This design was run with a modified .lib file in place of the original IHP SG13G2 PDK's. Gate delays, capacitances and power were changed (see the excerpt below), so these are not the results of the original IHP SG13G2. The PDK's .lef, .gds and wire RC files are unchanged.

--- config.mk ---
export PLATFORM = ihp-sg13g2
export DESIGN_NAME = hdlc_rx_deframer
export DESIGN_NICKNAME = d
export VERILOG_FILES = /design/src/rtl/hdlc_rx_deframer.sv
export SDC_FILE = /design/constraint.sdc
export NUM_CORES = 1
export LEC_CHECK = 0
export BUFFER_PORTS_ARGS = -buffer_cell sg13g2_buf_2
export CORE_MARGIN = 24
export CORE_UTILIZATION = 35
export CTS_BUF_LIST = sg13g2_buf_4 sg13g2_buf_8
export CTS_CLUSTER_DIAMETER = 200
export DETAILED_ROUTE_END_ITERATION = 10
export LIB_FILES = /design/modified/sg13g2_stdcell_typ_1p20V_25C.lib
export SYNTH_ARGS = -nofsm -noshare
export SYNTH_HDL_FRONTEND = slang
export SYNTH_SLANG_ARGS = --single-unit
--- constraint.sdc ---
create_clock -name Clk_i -period 2.3 [get_ports Clk_i]
set_input_delay 0.23 -clock Clk_i [delete_from_list [all_inputs] [get_ports Clk_i]]
set_output_delay 0.23 -clock Clk_i [all_outputs]
set_load 0.05 [all_outputs]
--- src/rtl/hdlc_rx_deframer.sv ---
// ============================================================================
// Module   : hdlc_rx_deframer
// Purpose  : HDLC receive deframer. Hunts for flags, removes stuffed zeros and
//            assembles LSB-first octets with frame and abort status.
//            Optional FCS residue check when RX_FCS_CHECK_EN is defined.
// Revision : 1.0  initial release
// ============================================================================
`default_nettype none

module hdlc_rx_deframer #(
  parameter int unsigned MIN_FRAME_BYTES = 4
) (
  input  logic       Clk_i,
  input  logic       Rst_i,
  input  logic       RxEN_i,
  input  logic       Rx_i,
  output logic [7:0] RxD_o,
  output logic       RxValid_o,
  output logic       RxSOF_o,
  output logic       RxEOF_o,
  output logic       RxFrameError_o,
  output logic       RxAbort_o,
  output logic       Rx_FlagDetect_o,
  output logic       RxFCSErr_o
);

  typedef enum logic [1:0] {
    ST_HUNT = 2'd0,
    ST_FLAG = 2'd1,
    ST_DATA = 2'd2
  } state_e;

  state_e      state_q, state_d;
  logic [2:0]  ones_q, ones_d;
  // Seven registered stages; together with the live sample they span the
  // eight bits of a flag, so the flag is flushed before any of it escapes.
  logic [6:0]  dl_bit_q, dl_bit_d;
  logic [6:0]  dl_vld_q, dl_vld_d;
  logic [6:0]  asm_q, asm_d;
  logic [2:0]  bitcnt_q, bitcnt_d;
  logic [7:0]  octcnt_q, octcnt_d;
  logic        sof_pend_q, sof_pend_d;
  logic [7:0]  rxd_q, rxd_d;
  logic        valid_q, valid_d;
  logic        sof_q, sof_d;
  logic        eof_q, eof_d;
  logic        ferr_q, ferr_d;
  logic        abort_q, abort_d;
  logic        flagdet_q, flagdet_d;

  logic        is_flag, is_abort, is_stuff, is_data, take;
  logic [7:0]  byte_w;

`ifdef RX_FCS_CHECK_EN
  logic [15:0] crc_q, crc_d;
  logic        fcserr_q, fcserr_d;

  function automatic logic [15:0] crc16_byte(input logic [15:0] c, input logic [7:0] d);
    logic [15:0] r;
    r = c ^ {8'h00, d};
    for (int i = 0; i < 8; i++) begin
      r = r[0] ? ((r >> 1) ^ 16'h8408) : (r >> 1);
    end
    return r;
  endfunction
`endif

  assign is_flag  = RxEN_i && !Rx_i && (ones_q == 3'd6);
  assign is_abort = RxEN_i &&  Rx_i && (ones_q == 3'd6);
  assign is_stuff = RxEN_i && !Rx_i && (ones_q == 3'd5);
  assign is_data  = RxEN_i && !is_flag && !is_abort && !is_stuff;
  assign take     = RxEN_i && dl_vld_q[6] && !is_flag && (state_q != ST_HUNT);
  assign byte_w   = {dl_bit_q[6], asm_q};

  always_comb begin
    state_d    = state_q;
    ones_d     = ones_q;
    dl_bit_d   = dl_bit_q;
    dl_vld_d   = dl_vld_q;
    asm_d      = asm_q;
    bitcnt_d   = bitcnt_q;
    octcnt_d   = octcnt_q;
    sof_pend_d = sof_pend_q;
    rxd_d      = rxd_q;
    valid_d    = 1'b0;
    sof_d      = 1'b0;
    eof_d      = 1'b0;
    ferr_d     = 1'b0;
    abort_d    = 1'b0;
    flagdet_d  = 1'b0;
`ifdef RX_FCS_CHECK_EN
    crc_d      = crc_q;
    fcserr_d   = 1'b0;
`endif

    if (RxEN_i) begin
      ones_d = Rx_i ? ((ones_q == 3'd7) ? 3'd7 : ones_q + 3'd1) : 3'd0;

      if (state_q != ST_HUNT) begin
        dl_bit_d = {dl_bit_q[5:0], Rx_i};
        dl_vld_d = {dl_vld_q[5:0], is_data};
      end

      if (take) begin
        asm_d    = byte_w[7:1];
        bitcnt_d = bitcnt_q + 3'd1;
        if (state_q == ST_FLAG) begin
          state_d = ST_DATA;
        end
        if (bitcnt_q == 3'd7) begin
          valid_d    = 1'b1;
          rxd_d      = byte_w;
          sof_d      = sof_pend_q;
          sof_pend_d = 1'b0;
          octcnt_d   = (octcnt_q == 8'hFF) ? 8'hFF : octcnt_q + 8'd1;
`ifdef RX_FCS_CHECK_EN
          crc_d      = crc16_byte(crc_q, byte_w);
`endif
        end
      end

      if (is_flag) begin
        flagdet_d = 1'b1;
        if ((state_q == ST_DATA) && (octcnt_q != 8'd0)) begin
          eof_d  = 1'b1;
          ferr_d = (bitcnt_q != 3'd0) || ({24'd0, octcnt_q} < MIN_FRAME_BYTES);
`ifdef RX_FCS_CHECK_EN
          fcserr_d = (crc_q != 16'hF0B8);
`endif
        end
        state_d    = ST_FLAG;
        dl_vld_d   = '0;
        bitcnt_d   = 3'd0;
        octcnt_d   = 8'd0;
        sof_pend_d = 1'b1;
`ifdef RX_FCS_CHECK_EN
        crc_d      = 16'hFFFF;
`endif
      end

      // A completed octet on the abort sample is still delivered; only the
      // partial one behind it is dropped.
      if (is_abort) begin
        abort_d    = (state_q == ST_DATA);
        state_d    = ST_HUNT;
        dl_vld_d   = '0;
        bitcnt_d   = 3'd0;
        sof_pend_d = 1'b0;
      end
    end
  end

  always_ff @(posedge Clk_i) begin
    if (Rst_i) begin
      state_q    <= ST_HUNT;
      ones_q     <= 3'd0;
      dl_bit_q   <= '0;
      dl_vld_q   <= '0;
      asm_q      <= '0;
      bitcnt_q   <= 3'd0;
      octcnt_q   <= 8'd0;
      sof_pend_q <= 1'b0;
      rxd_q      <= 8'h00;
      valid_q    <= 1'b0;
      sof_q      <= 1'b0;
      eof_q      <= 1'b0;
      ferr_q     <= 1'b0;
      abort_q    <= 1'b0;
      flagdet_q  <= 1'b0;
    end else begin
      state_q    <= state_d;
      ones_q     <= ones_d;
      dl_bit_q   <= dl_bit_d;
      dl_vld_q   <= dl_vld_d;
      asm_q      <= asm_d;
      bitcnt_q   <= bitcnt_d;
      octcnt_q   <= octcnt_d;
      sof_pend_q <= sof_pend_d;
      rxd_q      <= rxd_d;
      valid_q    <= valid_d;
      sof_q      <= sof_d;
      eof_q      <= eof_d;
      ferr_q     <= ferr_d;
      abort_q    <= abort_d;
      flagdet_q  <= flagdet_d;
    end
  end

`ifdef RX_FCS_CHECK_EN
  always_ff @(posedge Clk_i) begin
    if (Rst_i) begin
      crc_q    <= 16'hFFFF;
      fcserr_q <= 1'b0;
    end else begin
      crc_q    <= crc_d;
      fcserr_q <= fcserr_d;
    end
  end

  assign RxFCSErr_o = fcserr_q;
`else
  assign RxFCSErr_o = 1'b0;
`endif

  assign RxD_o           = rxd_q;
  assign RxValid_o       = valid_q;
  assign RxSOF_o         = sof_q;
  assign RxEOF_o         = eof_q;
  assign RxFrameError_o  = ferr_q;
  assign RxAbort_o       = abort_q;
  assign Rx_FlagDetect_o = flagdet_q;

endmodule

`default_nettype wire

--- ihp-sg13g2_excerpts/config.mk ---
# Excerpt of ihp-sg13g2/config.mk
# The design's config.mk overrides what is set with ?=.
export DONT_USE_CELLS += \
sg13g2_lgcp_1 \
sg13g2_sighold \
sg13g2_slgcp_1 \
sg13g2_dfrbp_2
export IO_PLACER_V ?= Metal2
export IO_PLACER_H ?= Metal3
export MIN_ROUTING_LAYER    ?= Metal2
export MAX_ROUTING_LAYER    ?= Metal5
--- ihp-sg13g2_excerpts/tech.lef ---
# Excerpt of ihp-sg13g2/lef/sg13g2_tech.lef
LAYER Metal1
  TYPE ROUTING ;
  DIRECTION HORIZONTAL ;
  PITCH 0.42 ;
  WIDTH 0.16 ;
END Metal1
LAYER Metal2
  TYPE ROUTING ;
  DIRECTION VERTICAL ;
  PITCH 0.48 ;
  WIDTH 0.20 ;
END Metal2
LAYER Metal3
  TYPE ROUTING ;
  DIRECTION HORIZONTAL ;
  PITCH 0.42 ;
  WIDTH 0.20 ;
END Metal3
LAYER Metal4
  TYPE ROUTING ;
  DIRECTION VERTICAL ;
  PITCH 0.48 ;
  WIDTH 0.20 ;
END Metal4
LAYER Metal5
  TYPE ROUTING ;
  DIRECTION HORIZONTAL ;
  PITCH 0.42 ;
  WIDTH 0.20 ;
END Metal5
# Excerpt of ihp-sg13g2/lef/sg13g2_stdcell.lef
SITE CoreSite
  CLASS CORE ;
  SIZE 0.48 BY 3.78 ;
END CoreSite
--- ihp-sg13g2_excerpts/setRC.tcl ---
# Excerpt of ihp-sg13g2/setRC.tcl
# Resistance in kohm and capacitance in pF, per um of wire. Final timing uses extracted values instead.
set_layer_rc -layer Metal2 -resistance 2.53519E-03 -capacitance 1.69121E-04
set_layer_rc -layer Metal3 -resistance 1.54329E-03 -capacitance 1.82832E-04
set_layer_rc -layer Metal4 -resistance 6.31424E-04 -capacitance 1.66454E-04
set_layer_rc -layer Metal5 -resistance 6.84051E-04 -capacitance 8.57431E-05
set_wire_rc -signal -resistance 2.07259E-03 -capacitance 1.73072E-04
set_wire_rc -clock -resistance 2.48603E-03 -capacitance 1.44812E-04
--- ihp-sg13g2_excerpts/modified/cells.lib ---
/* modified .lib: these are not the original PDK's values */
/* Excerpt of the modified library that the flow read. It holds, for a selection of cell families,
   the type with the most total area after synthesis of run 1. It also covers part of the worst
   setup path after layout of run 1. Delay tables are given for some arcs of that path, cut to the
   rows and columns near its slews and loads. Further tables are examples, with their first few
   index points only. Everything else is left out. */
/* /design/modified/sg13g2_stdcell_typ_1p20V_25C.lib (modified) */
library (sg13g2_stdcell_typ_1p20V_25C) {
  delay_model : table_lookup;
  capacitive_load_unit (1,pf);
  leakage_power_unit : "1pW";
  time_unit : "1ns";
  voltage_unit : "1V";
  input_threshold_pct_fall : 50;
  input_threshold_pct_rise : 50;
  nom_voltage : 1.2;
  output_threshold_pct_fall : 50;
  output_threshold_pct_rise : 50;
  slew_lower_threshold_pct_fall : 20;
  slew_lower_threshold_pct_rise : 20;
  slew_upper_threshold_pct_fall : 80;
  slew_upper_threshold_pct_rise : 80;
  power_lut_template (POWER_7x7ds1) {
    variable_1 : input_transition_time;
    variable_2 : total_output_net_capacitance;
  }
  lu_table_template (TIMING_DELAY_7x7ds1) {
    variable_1 : input_net_transition;
    variable_2 : total_output_net_capacitance;
  }
  power_lut_template (passive_POWER_7x1ds1) {
    variable_1 : input_transition_time;
  }
  cell (sg13g2_a21oi_1) {
    area : 9.072;
    cell_leakage_power : 280.469;
    pin (Y) {
      direction : "output";
      function : "!((A1*A2)+B1)";
      timing () {
        related_pin : "A2";
        timing_sense : negative_unate;
        timing_type : combinational;
        cell_rise (TIMING_DELAY_7x7ds1) {
          index_1 ("0.0186, 0.0966");
          index_2 ("0.001, 0.0234, 0.039");
          values ( \
            "0.0395608, 0.134245, 0.199295", \
            "0.0598496, 0.158139, 0.22329" \
          );
        }
      }
      internal_power () {
        related_pin : "B1";
        rise_power (POWER_7x7ds1) {
          index_1 ("0.0186, 0.0966");
          index_2 ("0.001, 0.0234, 0.039");
          values ( \
            "0.00134492, 0.00161325, 0.0015885", \
            "0.00130927, 0.00146401, 0.00149281" \
          );
        }
      }
    }
    pin (A1) {
      direction : "input";
      capacitance : 0.00349615;
      rise_capacitance : 0.00346367;
      fall_capacitance : 0.00352863;
    }
    pin (A2) {
      direction : "input";
      capacitance : 0.00353741;
      rise_capacitance : 0.00359115;
      fall_capacitance : 0.00348367;
    }
    pin (B1) {
      direction : "input";
      capacitance : 0.00333882;
      rise_capacitance : 0.00342061;
      fall_capacitance : 0.00325704;
    }
  }
  cell (sg13g2_and3_1) {
    area : 12.7008;
    cell_leakage_power : 350.522;
    pin (X) {
      direction : "output";
      function : "(A*B*C)";
      timing () {
        related_pin : "A";
        timing_sense : positive_unate;
        timing_type : combinational;
        cell_rise (TIMING_DELAY_7x7ds1) {
          index_1 ("0.0186, 0.0966, 0.174");
          index_2 ("0.001, 0.0234");
          values ( \
            "0.0737183, 0.135717", \
            "0.099794, 0.162211", \
            "0.118776, 0.182452" \
          );
        }
      }
    }
    pin (A) {
      direction : "input";
      capacitance : 0.00316965;
      rise_capacitance : 0.00316075;
      fall_capacitance : 0.00317854;
    }
    pin (B) {
      direction : "input";
      capacitance : 0.00314301;
      rise_capacitance : 0.00319566;
      fall_capacitance : 0.00309036;
    }
    pin (C) {
      direction : "input";
      capacitance : 0.0031531;
      rise_capacitance : 0.00322076;
      fall_capacitance : 0.00308544;
    }
  }
  cell (sg13g2_buf_1) {
    area : 7.2576;
    cell_leakage_power : 240.491;
    pin (X) {
      direction : "output";
      function : "A";
      timing () {
        related_pin : "A";
        timing_sense : positive_unate;
        timing_type : combinational;
        cell_rise (TIMING_DELAY_7x7ds1) {
          index_1 ("0.174, 0.3294");
          index_2 ("0.0234, 0.039, 0.0648");
          values ( \
            "0.133208, 0.167188, 0.223298", \
            "0.158109, 0.192025, 0.247882" \
          );
        }
      }
    }
    pin (A) {
      direction : "input";
      capacitance : 0.00264817;
      rise_capacitance : 0.00268249;
      fall_capacitance : 0.00261384;
    }
  }
  cell (sg13g2_dfrbpq_1) {
    area : 48.9888;
    cell_leakage_power : 1255.87;
    pin (Q) {
      direction : "output";
      function : "IQ";
      timing () {
        related_pin : "CLK";
        timing_sense : non_unate;
        timing_type : rising_edge;
        cell_fall (TIMING_DELAY_7x7ds1) {
          index_1 ("0.0186, 0.0966");
          index_2 ("0.001, 0.0234, 0.039");
          values ( \
            "0.160456, 0.217483, 0.25348", \
            "0.19957, 0.256727, 0.292867" \
          );
        }
      }
    }
    pin (CLK) {
      direction : "input";
      capacitance : 0.00296356;
      rise_capacitance : 0.0031772;
      fall_capacitance : 0.0027143;
      internal_power () {
        rise_power (passive_POWER_7x1ds1) {
          index_1 ("0.0186, 0.0966");
          values ( \
            "0.00883744, 0.0085284" \
          );
        }
      }
    }
    pin (D) {
      direction : "input";
      capacitance : 0.00151899;
      rise_capacitance : 0.0015082;
      fall_capacitance : 0.0015298;
    }
    pin (RESET_B) {
      direction : "input";
      capacitance : 0.00544273;
      rise_capacitance : 0.00545335;
      fall_capacitance : 0.00543387;
    }
    ff (IQ,IQN) {
      clear : "RESET_B'";
      clocked_on : "CLK";
      next_state : "D";
    }
  }
  cell (sg13g2_inv_1) {
    area : 5.4432;
    cell_leakage_power : 116.556;
    pin (Y) {
      direction : "output";
      function : "!(A)";
      timing () {
        related_pin : "A";
        timing_sense : negative_unate;
        timing_type : combinational;
        cell_rise (TIMING_DELAY_7x7ds1) {
          index_1 ("0.0186, 0.0966, 0.174");
          index_2 ("0.001, 0.0234");
          values ( \
            "0.0217986, 0.0899907", \
            "0.0422234, 0.135022", \
            "0.0524269, 0.170692" \
          );
        }
      }
    }
    pin (A) {
      direction : "input";
      capacitance : 0.00424383;
      rise_capacitance : 0.00432042;
      fall_capacitance : 0.00416725;
    }
  }
  cell (sg13g2_nand2_1) {
    area : 7.2576;
    cell_leakage_power : 117.806;
    pin (Y) {
      direction : "output";
      function : "!(A*B)";
      timing () {
        related_pin : "A";
        timing_sense : negative_unate;
        timing_type : combinational;
        cell_rise (TIMING_DELAY_7x7ds1) {
          index_1 ("0.0186, 0.0966");
          index_2 ("0.001, 0.0234");
          values ( \
            "0.0186288, 0.0712254", \
            "0.0358386, 0.106201" \
          );
        }
      }
      internal_power () {
        related_pin : "B";
        rise_power (POWER_7x7ds1) {
          index_1 ("0.0186, 0.0966");
          index_2 ("0.001, 0.0234, 0.039");
          values ( \
            "0.00149616, 0.00160932, 0.00159039", \
            "0.00137915, 0.00150491, 0.00150889" \
          );
        }
      }
    }
    pin (A) {
      direction : "input";
      capacitance : 0.00357855;
      rise_capacitance : 0.00363027;
      fall_capacitance : 0.00352683;
    }
    pin (B) {
      direction : "input";
      capacitance : 0.00369287;
      rise_capacitance : 0.00383908;
      fall_capacitance : 0.00354665;
    }
  }
  cell (sg13g2_nor3_1) {
    area : 9.072;
    cell_leakage_power : 106.494;
    pin (Y) {
      direction : "output";
      function : "!(A+B+C)";
      timing () {
        related_pin : "A";
        timing_sense : negative_unate;
        timing_type : combinational;
        cell_rise (TIMING_DELAY_7x7ds1) {
          index_1 ("0.0186, 0.0966, 0.174");
          index_2 ("0.001, 0.0234");
          values ( \
            "0.0798373, 0.286626", \
            "0.106434, 0.315103", \
            "0.122586, 0.33767" \
          );
        }
      }
    }
    pin (A) {
      direction : "input";
      capacitance : 0.00436592;
      rise_capacitance : 0.00430669;
      fall_capacitance : 0.00442514;
    }
    pin (B) {
      direction : "input";
      capacitance : 0.00438228;
      rise_capacitance : 0.00436834;
      fall_capacitance : 0.00439623;
    }
    pin (C) {
      direction : "input";
      capacitance : 0.0042032;
      rise_capacitance : 0.00431546;
      fall_capacitance : 0.00409094;
    }
  }
  cell (sg13g2_o21ai_1) {
    area : 9.072;
    cell_leakage_power : 254.546;
    pin (Y) {
      direction : "output";
      function : "!((A1+A2)*B1)";
      timing () {
        related_pin : "A2";
        timing_sense : negative_unate;
        timing_type : combinational;
        cell_rise (TIMING_DELAY_7x7ds1) {
          index_1 ("0.0966, 0.174");
          index_2 ("0.001, 0.0234, 0.039");
          values ( \
            "0.0931712, 0.267112, 0.381299", \
            "0.115055, 0.304003, 0.418654" \
          );
        }
      }
    }
    pin (A1) {
      direction : "input";
      capacitance : 0.00377614;
      rise_capacitance : 0.00387988;
      fall_capacitance : 0.00367239;
    }
    pin (A2) {
      direction : "input";
      capacitance : 0.00374147;
      rise_capacitance : 0.00395084;
      fall_capacitance : 0.0035321;
    }
    pin (B1) {
      direction : "input";
      capacitance : 0.00359479;
      rise_capacitance : 0.00369557;
      fall_capacitance : 0.003494;
    }
  }
  cell (sg13g2_or2_1) {
    area : 9.072;
    cell_leakage_power : 133.278;
    pin (X) {
      direction : "output";
      function : "(A+B)";
      timing () {
        related_pin : "A";
        timing_sense : positive_unate;
        timing_type : combinational;
        cell_rise (TIMING_DELAY_7x7ds1) {
          index_1 ("0.0966, 0.174");
          index_2 ("0.039, 0.0648");
          values ( \
            "0.160776, 0.217359", \
            "0.180364, 0.236895" \
          );
        }
      }
    }
    pin (A) {
      direction : "input";
      capacitance : 0.00333281;
      rise_capacitance : 0.00332006;
      fall_capacitance : 0.00334556;
    }
    pin (B) {
      direction : "input";
      capacitance : 0.00310111;
      rise_capacitance : 0.0031711;
      fall_capacitance : 0.00303111;
    }
  }
  cell (sg13g2_tiehi) {
    area : 7.2576;
    cell_leakage_power : 94.6477;
    pin (L_HI) {
      direction : "output";
      function : "1";
    }
  }
  cell (sg13g2_xnor2_1) {
    area : 14.5152;
    cell_leakage_power : 288.255;
    pin (Y) {
      direction : "output";
      function : "!(A^B)";
      timing () {
        related_pin : "A";
        timing_sense : non_unate;
        timing_type : combinational;
        cell_rise (TIMING_DELAY_7x7ds1) {
          index_1 ("0.0186, 0.0966, 0.174");
          index_2 ("0.001, 0.0234, 0.039");
          values ( \
            "0.0386212, 0.132355, 0.196206", \
            "0.0581758, 0.155194, 0.219304", \
            "0.0703235, 0.174921, 0.239585" \
          );
        }
      }
    }
    pin (A) {
      direction : "input";
      capacitance : 0.00618397;
      rise_capacitance : 0.00622048;
      fall_capacitance : 0.00614746;
    }
    pin (B) {
      direction : "input";
      capacitance : 0.00559714;
      rise_capacitance : 0.00562057;
      fall_capacitance : 0.00557371;
    }
  }
}
(results with the modified .lib)
Yosys cells after proc, flatten, opt, wreduce, memory -nomap -nowiden
Index checks and enable logic that the tools add are counted.
Storage, ports and cells
  register bits: 52
  output and inout bits: 15
  logic and storage cells: 95
Operators by class
  add/sub/neg operators: 3
  order comparisons: 1
  equal/unequal tests: 7
  muxes and demuxes: 23
  bitwise logic cells: 6
  reduce and logical (&&, ||, !) cells: 40
Operators with widths (count)
  8-bit two-way mux: 4
  7-bit two-way mux: 3
  3-bit two-way mux: 5
  3-bit nonzero test: 5
  3-bit equality test (second input constant): 4
  1-bit logical AND: 12
  3-bit AND reduction: 4
  3-bit OR reduction: 3
  8-bit by 1-bit adder with 8-bit output (second input constant): 1
  8-bit equality test (second input constant): 1
  8-bit by 3-bit < comparator with 1-bit output (second input constant): 1
  2-bit two-way mux: 4
  2-bit AND reduction: 4
  8-bit nonzero test: 1
  4-bit OR reduction: 2
  1-bit two-way mux: 7
  3-bit by 1-bit adder with 3-bit output (second input constant): 2
  1-bit inverter: 6
  2-bit nonzero test: 3
  1-bit logical NOT: 4
  2-bit by 1-bit equality test with 1-bit output (second input constant): 1
  2-bit equality test (second input constant): 1
  2-bit OR reduction: 1
  1-bit logical OR: 1

Logic depth before layout (Yosys ltp)
Gate-level depths: netlist of run 1.
  depth in word-level cells: 10
  gate-level depth with buffers: 6
  depth with buffers taken out: 4

Worst setup path after synthesis of run 1
Ideal clock, no wire load.
  kind: reg2reg
  from: register state_q[0]
  to: register state_q[0]
  library setup time: 0.133 ns
  arrival: 0.845 ns
  setup slack: 1.322 ns
  cell stages (with the launch flop): 7
  path buffers: 2
  period minus slack after synthesis: 0.978 ns
  path through: dfrbpq_1 o21ai_1 buf_2 or2_1 buf_4 nor3_1 o21ai_1
On the way
  cells in the longest elaborated chain, start to end: 4
  elaborated cells on any way between the ends: 6
  those cells by class: eq/ne (1); reduce/logical (5)
RTL lines
  start, declared: line 33  | state_e state_q, state_d;
  start signal, assigned: line 171  | state_q <= state_d;
  2-bit nonzero test: line 72  | assign take = RxEN_i && dl_vld_q[6] && !is_flag && (state_q != ST_HUNT);
  1-bit logical AND: line 72
  3-bit nonzero test (no source line)
  3-bit AND reduction (no source line) *
Mark *: on every way between the ends. The rest lies on a longest branch, timed or not.
A chain may end at the register's enable or synchronous reset.

Worst setup path in the final report of run 1
  from: register state_q[0]
  to: register rxd_q[7] (netlist: RxD_o[7])
On the way
  cells in the longest elaborated chain, start to end: 3
RTL lines
  2-bit nonzero test: line 72
  1-bit logical AND: line 72
  3-bit AND reduction (no source line)
  end signal, assigned: line 179  | rxd_q <= rxd_d;
  end, declared: line 43  | logic [7:0] rxd_q, rxd_d;
No other way between the ends.

Use of the excerpt's cells after synthesis of run 1
Cells by type
  dfrbpq_1: count 52, area of all instances 2547.4 sq um
  a21oi_1: count 42, area of all instances 381.0 sq um
  nand2_1: count 34, area of all instances 246.8 sq um
  o21ai_1: count 20, area of all instances 181.4 sq um
  nor3_1: count 11, area of all instances 99.8 sq um
  buf_1: count 9, area of all instances 65.3 sq um
  and3_1: count 4, area of all instances 50.8 sq um
  inv_1: count 8, area of all instances 43.5 sq um
  xnor2_1: count 3, area of all instances 43.5 sq um
  or2_1: count 4, area of all instances 36.3 sq um
  tiehi: count 1, area of all instances 7.3 sq um
  types not in the excerpt (17): count 72, area of all instances 698.5 sq um
  all cells: count 260, area of all instances 4401.7 sq um

Slew, load and delay along the final worst setup path of run 1
With extracted wires. A load is pins plus wire; the timer also models wire resistance, so a delay can differ from the table's value at that load.
Launch
  kind: reg2reg
  clock arrival at the launching flip-flop: 0.1824 ns
Arcs
  dfrbpq_1: pins CLK->Q, edge in and out rise->fall, wire delay to the input 0.0000 ns, input transition 0.0387 ns, fanout 5, output load 0.0322 pF, cell delay 0.2475 ns
  o21ai_1: pins A2->Y, edge in and out fall->rise, wire delay to the input 0.0009 ns, input transition 0.1085 ns, fanout 5, output load 0.0230 pF, cell delay 0.2696 ns
  buf_1: pins A->X, edge in and out rise->rise, wire delay to the input 0.0004 ns, input transition 0.2700 ns, fanout 6, output load 0.0415 pF, cell delay 0.1876 ns
  or2_1: pins A->X, edge in and out rise->rise, wire delay to the input 0.0004 ns, input transition 0.1363 ns, fanout 8, output load 0.0541 pF, cell delay 0.2030 ns
  buf_1: pins A->X, edge in and out rise->rise, wire delay to the input 0.0017 ns, input transition 0.1769 ns, fanout 8, output load 0.0401 pF, cell delay 0.1697 ns
  o21ai_1: pins A1->Y, edge in and out rise->fall, wire delay to the input 0.0008 ns, input transition 0.1320 ns, fanout 1, output load 0.0043 pF, cell delay 0.1025 ns
  a21oi_1: pins A2->Y, edge in and out fall->rise, wire delay to the input 0.0000 ns, input transition 0.0591 ns, fanout 1, output load 0.0058 pF, cell delay 0.0710 ns
End of the path
  arrival: 1.4377 ns
  data required time: 2.3512 ns
  setup slack: 0.9135 ns

(results with the modified .lib)
==> results of run 1 <==
state kept, by name, summed over array words and instances, names as in the netlist, 2 cells and up:
name / cells
RxD_o: 8
asm_q: 7
bitcnt_q: 3
dl_bit_q: 7
dl_vld_q: 7
octcnt_q: 8
ones_q: 3
state_q: 2
through the flow:
stage / setup slack [ns] / hold slack (ns)
floorplan: 1.322 / 0.2646
global placement: 0.9230 / 0.2706
detailed placement: 0.9302 / 0.2746
CTS: 0.8927 / 0.1765
global route: 0.7792 / 0.1643
finish: 0.9135 / 0.1822
worst min-delay path by stage:
stage / startpoint / cells past startpoint / end / slack, ns
6_report: Rst_i / 2 / dl_bit_q[6]$_SDFFE_PP0P_ / 0.18
3_3_place_gp: dl_bit_q[5]$_SDFFE_PP0P_ / 2 / dl_bit_q[6]$_SDFFE_PP0P_ / 0.27
3_5_place_dp: dl_vld_q[3]$_SDFFE_PP0P_ / 2 / dl_vld_q[4]$_SDFFE_PP0P_ / 0.27
4_1_cts: Rst_i / 2 / dl_bit_q[6]$_SDFFE_PP0P_ / 0.18
2_1_floorplan: sof_pend_q$_SDFFE_PP0P_ / 2 / RxSOF_o$_SDFF_PP0_ / 0.26
5_1_grt: Rst_i / 2 / dl_bit_q[6]$_SDFFE_PP0P_ / 0.16
critical path, stage by stage (launching register included):
cell,delay [ns]
dfrbpq_1,0.25
o21ai_1,0.27
buf_1,0.19
or2_1,0.20
buf_1,0.17
o21ai_1,0.10
a21oi_1,0.07
metal layers:
metal	vias up	routed length, um
Metal1	1046	-
Metal3	32	3098
Metal2	832	3854
Metal5	-	6
Metal4	2	157
synthesized netlist by cell type (4+ instances only):
cell type	number	share of area, %
nand3_1	23	4.7
a21oi_1	42	8.7
nand2_1	34	5.6
o21ai_1	20	4.1
and3_1	4	1.2
nor3_1	11	2.3
nor4_1	4	0.99
inv_1	8	0.99
nor2_1	12	2.0
or2_1	4	0.82
buf_1	9	1.5
dfrbpq_1	52	58
nand2b_1	6	1.2
buf_2	7	1.4
report_power, final:
| part | internal [mW] | switching [mW] |
|---|---|---|
| clock | 0.0886 | 0.207 |
| combinational | 0.00496 | 0.0265 |
| sequential | 0.978 | 0.00194 |
| total | 1.07 | 0.235 |
cell type report:
type / instances / share of cell area, %
Sequential cell: 52 / 50.21
Multi-Input combinational cell: 181 / 32.58
Tie cell: 53 / 7.582
Timing Repair Buffer: 36 / 5.758
Clock buffer: 9 / 2.575
Inverter: 8 / 0.8584
Clock inverter: 4 / 0.4292
kinds of logic after synthesis:
family	synth area share [%]
compound gates	13.69
simple gates	22.88
buf+inv	4.246
other cells	0.3298
flops	57.87
xor+xnor	0.9893
==> impl_results.md, run 1 <==
* Reg area at 2547 um2
* HPWL after DPL at approximately 5300 um
* Row count at 29
* Tcrit/Tclk final at 60.28%
* Fin Setup TNS at 0 ns
* Clk Latency, worst-skew pair at approximately 0.18 ns
* Peak VDD IR at between 1.5 and 2 mV
* Core Area at roughly 12,000 um2
* Routed Antenna Nets at 0
* Drt drc at 0
* Critical path origin: state_q[0]$_SDFFE_PP0P_
* Synth Register Bits at 52
* Syn-to-layout area delta at 15.25%
* Critical Path AT at around 1.4 ns
* RSZ-0062 raised after global routing: no
* Overall Global Routing Usage at 3.918%
* Pwr Density at 257.8 nW/um2
* Syn Inst Count at 260
* Initial Util at between 30% and 40%
* Buffer count from post-CTS setup fixing at 0
* Drt first pass iters at 4
* Sequential fraction of the synthesis area at 57.87%
* Reg2reg path depth at 6
* Placed Instances at 330
* Worst path required time at 2.35 ns
* Reg-to-reg slack, setup at 0.91 ns
* Clk pin slew, worst setup/hold paths at 0.04 ns
* Commonest cells after routing, fill and taps aside: dfrbpq_1, tiehi, a21oi_1
* Reg2reg end: RxD_o[7]$_SDFFE_PP0P_
* MaxCap Viol Count at 0
* Largest net degree at the start of global routing at 9
* Critical path endpoint category: flop
* Fillers at between 700 and 800
* Hold Crit Class: input pin to flop
* Post-CTS sizing at 0
* Fin cells at 343
* Chip height at 160.1 um
* Top FF cell, synth: dfrbpq_1
* Vias/cell at 5.574
* Die X at 160.1 um
* Max Freq at 721.2 MHz
* Slew @ Worst Pin at 0.3029 ns
* Via count at 1,912
* Multi-input logic area at 1653 um2
* Tap cell count at 0
* CP Class: flop to flop
* Clk Tree Root Cell: buf_4
* Util after Layout at 41.38%
* Buffer depth of the longest clock path at 2
* CTS tree: built
* Grt ovf at 0
* Die area at 25,650 um2
* Fraction of final layout cells sized beyond drive strength 1 at between 8 and 9%
* Slew HR at 87.92%
* Reg2reg start: state_q[0]$_SDFFE_PP0P_
* Num CTS Buffers at 9
* PortBufs at 17
* Initial antenna violation count at 0
* DR WL/cell at roughly 21 um
* Metal3 global-route usage at 6.286%
* Startpoint types: flop
* Final setup viols at 0
* Initial DRC Count at around 160
* Crit Path Max Fanout at 8
* Synthesis Warnings at 1
* Number of global-route vias before repair at 1,926
* Critical path capture point: RxD_o[7]$_SDFFE_PP0P_
* CTS Hold Bufs at 0
* Clock skew at 0.004315 ns
* Placed instance area at 4921 um2
* Status: finished, final reports clean
* Metal4 Resource Use GR at 0%
* Metal2 usage in global routing at 9.771%
* GRT busiest layer: Metal2
* Pleak at 772.0 nW
* First-pass GRT wire length at 11,630 um
* Diodes inserted at 0
* Slew Viols, Final at 0
* Total power at about 1.3 mW
* I/O pins at 19
* Syn avg cell area at 16.93 um2
* Clock sink count at 52
* Cell variety after synth at 28
* Post-route cell area at 5073 um2
* Final wirelength at 7117 um
* Gpl congestion at about 0.49
* Max-fanout violation count at 0
* Final Hold Fails at 0
* Final min period at 1.387 ns
* Mapped Area at ~4400 um2
* Nets@finish at approximately 350
* H-tree depth at 3
Power figures use the tool's default switching activity.
==> run 2, diff against run 1 <==
==> constraint.sdc (replaced) <==
create_clock -name Clk_i -period 1.37 [get_ports Clk_i]
set_input_delay 0.137 -clock Clk_i [delete_from_list [all_inputs] [get_ports Clk_i]]
set_output_delay 0.137 -clock Clk_i [all_outputs]
set_load 0.05 [all_outputs]
(results with the modified .lib)
==> impl_results.md, run 2 (synthesized netlist as in run 1, its figures left out) <==
* Pre-CTS WS at 0.1703 ns (was 0.9302 ns)
* Clk Tree Root Cell: buf_4 (unchanged)
* Buffer depth of the longest clock path at 2 (unchanged)
* Critical Path AT at 1.28 ns (was 1.44 ns)
* Metal2 usage in global routing at 9.579% (was 9.771%)
* Fin Setup TNS at 0 ns (unchanged)
* Row count at 29 (unchanged)
* Nets@finish at 348 (was 345)
* Number of global-route vias before repair at 1,904 (was 1,926)
* Cell family with most CP delay: buffers and inverters (was compound AO/OA/AOI/OAI gates)
* Diodes inserted at 0 (unchanged)
* Setup WS post-layout at 0.1502 ns (was 0.9135 ns)
* Drt drc at 0 (unchanged)
* PortBufs at 17 (unchanged)
* Buffer count from post-CTS setup fixing at 0 (unchanged)
* CP Buf/Inv Count at 3 (was 2)
* Num CTS Buffers at 9 (unchanged)
* Max Freq at 819.8 MHz (was 721.2 MHz)
* Chip height at 160.1 um (unchanged)
* Reg area at 2547 um2 (unchanged)
* Via count at 1,922 (was 1,912)
* Drt first pass iters at 4 (unchanged)
* Final Hold Fails at 0 (unchanged)
* Slew HR at 88.81% (was 87.92%)
* Critical path endpoint category: flop (unchanged)
* Metal3 global-route usage at 6.030% (was 6.286%)
* Core Area at 12,260 um2 (unchanged)
* Crit Path Max Fanout at 8 (unchanged)
* CP Class: flop to flop (unchanged)
* Initial antenna violation count at 0 (unchanged)
* Initial DRC Count at 111 (was 157)
* Internal at 1.799 mW (was 1.072 mW)
* Critical-path cell list: o21ai_1 -> buf_1 -> buf_1 -> buf_1 -> nand2_1 -> a21oi_1 (was o21ai_1 -> buf_1 -> or2_1 -> buf_1 -> o21ai_1 -> a21oi_1)
* Die area at 25,650 um2 (unchanged)
* MaxCap Viol Count at 0 (unchanged)
* Status: finished, final reports clean (unchanged)
* Startpoint types: flop (unchanged)
* Clk Latency, worst-skew pair at 0.19 ns (was 0.18 ns)
* First-pass GRT wire length at 11,260 um (was 11,630 um)
* Switching share of power at 18.06% (was 17.99%)
* Final min period at 1.220 ns (was 1.387 ns)
* Pleak at 774.0 nW (was 772.0 nW)
* RSZ-0062 raised after global routing: no (unchanged)
* Worst stage delay on the critical path at 0.26 ns (was 0.27 ns)
* Vias/cell at 5.555 (was 5.574)
* Worst path required time at 1.43 ns (was 2.35 ns)
* Die X at 160.1 um (unchanged)
* Seq pwr share at 74.9% (about the same)
* Total power at 2.197 mW (was 1.308 mW)
* Peak VDD IR at 5.116 mV (was 1.800 mV)
* Overall Global Routing Usage at 3.804% (was 3.918%)
* Fillers at 778 (was 787)
* CTS Hold Bufs at 0 (unchanged)
* H-tree depth at 3 (unchanged)
* Logic pwr share at 2.4% (about the same)
* Number of cells on the critical path at 6 (unchanged)
* Largest net degree at the start of global routing at 9 (unchanged)
* Final wirelength at 6801 um (was 7117 um)
* CP max-delay cell: o21ai_1 (unchanged)
* Post-CTS sizing at 0 (unchanged)
* Multi-input logic area at 1653 um2 (unchanged)
* Metal4 Resource Use GR at 0% (unchanged)
* DR WL/cell at 19.66 um (was 20.75 um)
* Clock sink count at 52 (unchanged)
* Hold depth at 2 (unchanged)
* Grt ovf at 0 (unchanged)
* Tcrit/Tclk final at 89.03% (was 60.28%)
* CTS tree: built (unchanged)
* Syn-to-layout area delta at 15.75% (was 15.25%)
* Initial Util at 35.90% (unchanged)
* Routed Antenna Nets at 0 (unchanged)
* Fraction of final layout cells sized beyond drive strength 1 at 8.382% (was 8.455%)
* Slew Viols, Final at 0 (unchanged)
* Clock skew at 0.007250 ns (was 0.004315 ns)
* Clk pin slew, worst setup/hold paths at 0.04 ns (about the same)
* Cell repeated most along the worst path: buf_1
* I/O pins at 19 (unchanged)
* Max-fanout violation count at 0 (unchanged)
* Slew @ Worst Pin at 0.2807 ns (was 0.3029 ns)
* Pwr Density at 431.2 nW/um2 (was 257.8 nW/um2)
* Reg2reg path depth at 6 (unchanged)
* Commonest cells after routing, fill and taps aside: dfrbpq_1, tiehi, a21oi_1 (unchanged)
* Tap cell count at 0 (unchanged)
* Clock power share at 22.7% (was 22.6%)
* Hold Crit Class: input pin to flop (unchanged)
* Final setup viols at 0 (unchanged)
* Net Sw Power at 0.3968 mW (was 0.2353 mW)
* GRT busiest layer: Metal2 (unchanged)
* Gpl congestion at 0.4846 (was 0.4888)
* HPWL after DPL at 5223 um (was 5267 um)
[run 2: cell types whose count changed in the layout (fill, tap and decap cells not counted), sizes merged]
| cell | before | now |
|---|---|---|
| buf | 45 | 48 |
[run 2: cell type report]
cell class                      count  area share, %
Timing Repair Buffer               39          6.161
Clock inverter                      4         0.4274
Inverter                            8         0.8547
Tie cell                           53          7.550
Multi-Input combinational cell    181          32.44
Clock buffer                        9          2.564
Sequential cell                    52          50.00
[run 2: final timing paths]
kind / start / slack (ns) / endpoint
worst max-delay path: state_q[0]$_SDFFE_PP0P_ / 0.15 / dl_vld_q[1]$_SDFFE_PP0P_
worst min-delay path: Rst_i / 0.08 / dl_bit_q[5]$_SDFFE_PP0P_
worst max register to register: state_q[0]$_SDFFE_PP0P_ / 0.15 / dl_vld_q[1]$_SDFFE_PP0P_
worst min register to register: dl_bit_q[5]$_SDFFE_PP0P_ / 0.29 / dl_bit_q[6]$_SDFFE_PP0P_
[run 2: through the flow]
step	hold WS [ns]	util [%]	std cells	instance area, um2
5_1_grt	0.06720	41.56	346	5095
3_3_place_gp	0.2723	40.31	333	4942
2_1_floorplan	0.1987	-	311	4772
6_report	0.08133	41.56	346	5095
4_1_cts	0.07298	41.56	346	5095
3_5_place_dp	0.2753	40.31	333	4942
[run 2: per-layer routing]
metal | vias to the layer above | routed length (um)
Metal1 | 1053 | -
Metal2 | 843 | 3784
Metal3 | 26 | 2933
Metal4 | 0 | 84
Metal5 | - | 0
[run 2: power groups by stage]
stage | registers, mW | clock network, mW | logic (mW)
2_1_floorplan | 1.66 | 0 | 0.0373
3_3_place_gp | 1.66 | 0 | 0.0496
3_5_place_dp | 1.66 | 0 | 0.0498
4_1_cts | 1.64 | 0.528 | 0.0499
5_1_grt | 1.64 | 0.591 | 0.0592
6_report | 1.65 | 0.499 | 0.0518
==> run 3, diff against run 2 <==
==> constraint.sdc (replaced) <==
create_clock -name Clk_i -period 1.2 [get_ports Clk_i]
set_input_delay 0.06 -clock Clk_i [delete_from_list [all_inputs] [get_ports Clk_i]]
set_output_delay 0.06 -clock Clk_i [all_outputs]
set_load 0.05 [all_outputs]
(results with the modified .lib)
==> impl_results.md, run 3 (synthesized netlist as in run 1, its figures left out) <==
* Switching share of power at 17.97% (was 18.06%)
* Startpoint types: flop (unchanged)
* Drt drc at 0 (unchanged)
* Total power at 2.505 mW (was 2.197 mW)
* Chip height at 160.1 um (unchanged)
* First-pass GRT wire length at 11,450 um (was 11,260 um)
* MaxCap Viol Count at 0 (unchanged)
* Final setup viols at 0 (unchanged)
* Metal2 wire length at 3674 um (was 3784 um)
* Core Area at 12,260 um2 (unchanged)
* Num CTS Buffers at 9 (unchanged)
* CTS Hold Bufs at 0 (unchanged)
* Clock power share at 22.6% (was 22.7%)
* PortBufs at 17 (unchanged)
* Drt first pass iters at 4 (unchanged)
* Die area at 25,650 um2 (unchanged)
* Initial DRC Count at 137 (was 111)
* Vias/cell at 5.550 (was 5.555)
* Placed Instances at 338 (was 333)
* Buffer depth of the longest clock path at 2 (unchanged)
* Syn-to-layout area delta at 17.07% (was 15.75%)
* Logic pwr share at 2.5% (was 2.4%)
* Hold depth at 2 (unchanged)
* Final Hold Fails at 0 (unchanged)
* Final min period at 1.100 ns (was 1.220 ns)
* CTS tree: built (unchanged)
* H-tree depth at 3 (unchanged)
* Row count at 29 (unchanged)
* Reg-to-reg slack, setup at 0.10 ns (was 0.15 ns)
* HPWL after DPL at 5261 um (was 5223 um)
* Pleak at 773.9 nW (was 774.0 nW)
* Status: finished, final reports clean (unchanged)
* Max Freq at 909.3 MHz (was 819.8 MHz)
* Commonest cells after routing, fill and taps aside: dfrbpq_1, tiehi, a21oi_1 (unchanged)
* Initial antenna violation count at 0 (unchanged)
* Internal at 2.054 mW (was 1.799 mW)
* Crit Path Max Fanout at 8 (unchanged)
* Clock skew at 0.003710 ns (was 0.007250 ns)
* Number of global-route vias before repair at 2,010 (was 1,904)
* Overall Global Routing Usage at 3.811% (was 3.804%)
* Routed Metal3 length at 2971 um (was 2933 um)
* Critical path endpoint category: flop (unchanged)
* RSZ-0062 raised after global routing: no (unchanged)
* Buffer count from post-CTS setup fixing at 0 (unchanged)
* Critical Path AT at 1.15 ns (was 1.28 ns)
* Initial Util at 35.90% (unchanged)
* Grt ovf at 0 (unchanged)
* Largest net degree at the start of global routing at 9 (unchanged)
* Reg2reg end: asm_q[4]$_SDFFE_PP0P_ (was dl_vld_q[1]$_SDFFE_PP0P_)
* Pwr Density at 486.2 nW/um2 (was 431.2 nW/um2)
* Clk pin slew, worst setup/hold paths at 0.04 ns (about the same)
* Hold Crit Class: input pin to flop (unchanged)
* Diodes inserted at 0 (unchanged)
* Max-fanout violation count at 0 (unchanged)
* Tcrit/Tclk final at 91.64% (was 89.03%)
* Slew HR at 89.43% (was 88.81%)
* Post-CTS sizing at 0 (unchanged)
* Seq pwr share at 74.9% (about the same)
* Clk Tree Root Cell: buf_4 (unchanged)
* Worst hold start: Rst_i (unchanged)
* Peak VDD IR at 4.547 mV (was 5.116 mV)
* Fin cells at 351 (was 346)
* Die X at 160.1 um (unchanged)
* CP Class: flop to flop (unchanged)
* Reg2reg path depth at 7 (was 6)
* DR WL/cell at 19.52 um (was 19.66 um)
* Clk Latency, worst-skew pair at 0.18 ns (was 0.19 ns)
* Reg2reg start: state_q[0]$_SDFFE_PP0P_ (unchanged)
* Final wirelength at 6851 um (was 6801 um)
* Slew Viols, Final at 0 (unchanged)
* Gpl congestion at 0.4897 (was 0.4846)
* Nets@finish at 353 (was 348)
* Worst hold slack at 0.02661 ns (was 0.08133 ns)
* Tap cell count at 0 (unchanged)
* Worst path required time at 1.25 ns (was 1.43 ns)
* Fraction of final layout cells sized beyond drive strength 1 at 9.402% (was 8.382%)
* Fin Setup TNS at 0 ns (unchanged)
* Hold Crit Endpoint: dl_bit_q[3]$_SDFFE_PP0P_ (was dl_bit_q[5]$_SDFFE_PP0P_)
* Via count at 1,948 (was 1,922)
* I/O pins at 19 (unchanged)
* Net Sw Power at 0.4502 mW (was 0.3968 mW)
* Clock sink count at 52 (unchanged)
* Slew @ Worst Pin at 0.2649 ns (was 0.2807 ns)
* Routed Antenna Nets at 0 (unchanged)
* Metal4 routed WL at 198 um (was 84 um)
[run 3: layer usage]
layer	track usage, %	share of wire [%]	up-vias
Metal5	0	0.10	-
Metal4	0.2797	2.9	2
Metal3	5.922	43	34
Metal1	-	-	1064
Metal2	9.474	54	848
[run 3: worst max path at each step]
stage,startpoint,to,slack (ns),cells after the start
6_report,state_q[0]$_SDFFE_PP0P_,asm_q[4]$_SDFFE_PP0P_,0.10,7
5_1_grt,state_q[0]$_SDFFE_PP0P_,RxD_o[4]$_SDFFE_PP0P_,0.01,6
4_1_cts,state_q[0]$_SDFFE_PP0P_,asm_q[4]$_SDFFE_PP0P_,0.10,7
3_5_place_dp,state_q[0]$_SDFFE_PP0P_,asm_q[4]$_SDFFE_PP0P_,0.12,7
3_3_place_gp,state_q[0]$_SDFFE_PP0P_,RxD_o[7]$_SDFFE_PP0P_,0.17,6
2_1_floorplan,state_q[0]$_SDFFE_PP0P_,state_q[0]$_SDFFE_PP0P_,0.22,6
[run 3: layout make-up]
type,instances,area [um2]
multi-input cells,181,1653
flip-flops and latches,52,2547
fillers,777,7107
inverters,8,43.55
repair buffers,44,372.0
tie cells,53,384.7
clock inverters,4,21.77
clock buffers,9,130.6
[run 3: power groups by stage]
| stage | Combinational, mW | Clock [mW] | Sequential, mW |
|---|---|---|---|
| 2_1_floorplan | 0.0426 | 0 | 1.90 |
| 6_report | 0.0621 | 0.566 | 1.88 |
| 3_5_place_dp | 0.0594 | 0 | 1.90 |
| 5_1_grt | 0.0718 | 0.670 | 1.87 |
| 3_3_place_gp | 0.0589 | 0 | 1.90 |
| 4_1_cts | 0.0597 | 0.601 | 1.88 |
[run 3: metrics by stage]
stage               cell area (um2)  util, %  setup WS (ns)
finish                         5153    42.03         0.1003
global route                   5153    42.03        0.01431
CTS                            5153    42.03         0.1024
detailed placement             5000    40.79         0.1215
global placement               5000    40.79         0.1696
floorplan                      4772        -         0.2219
[run 3: worst max-delay path: stages, from the launching register on]
cell,delay (ns)
dfrbpq_1,0.25
o21ai_1,0.09
buf_1,0.10
buf_1,0.12
nor2_2,0.08
buf_1,0.15
nand3_1,0.11
a21oi_1,0.07
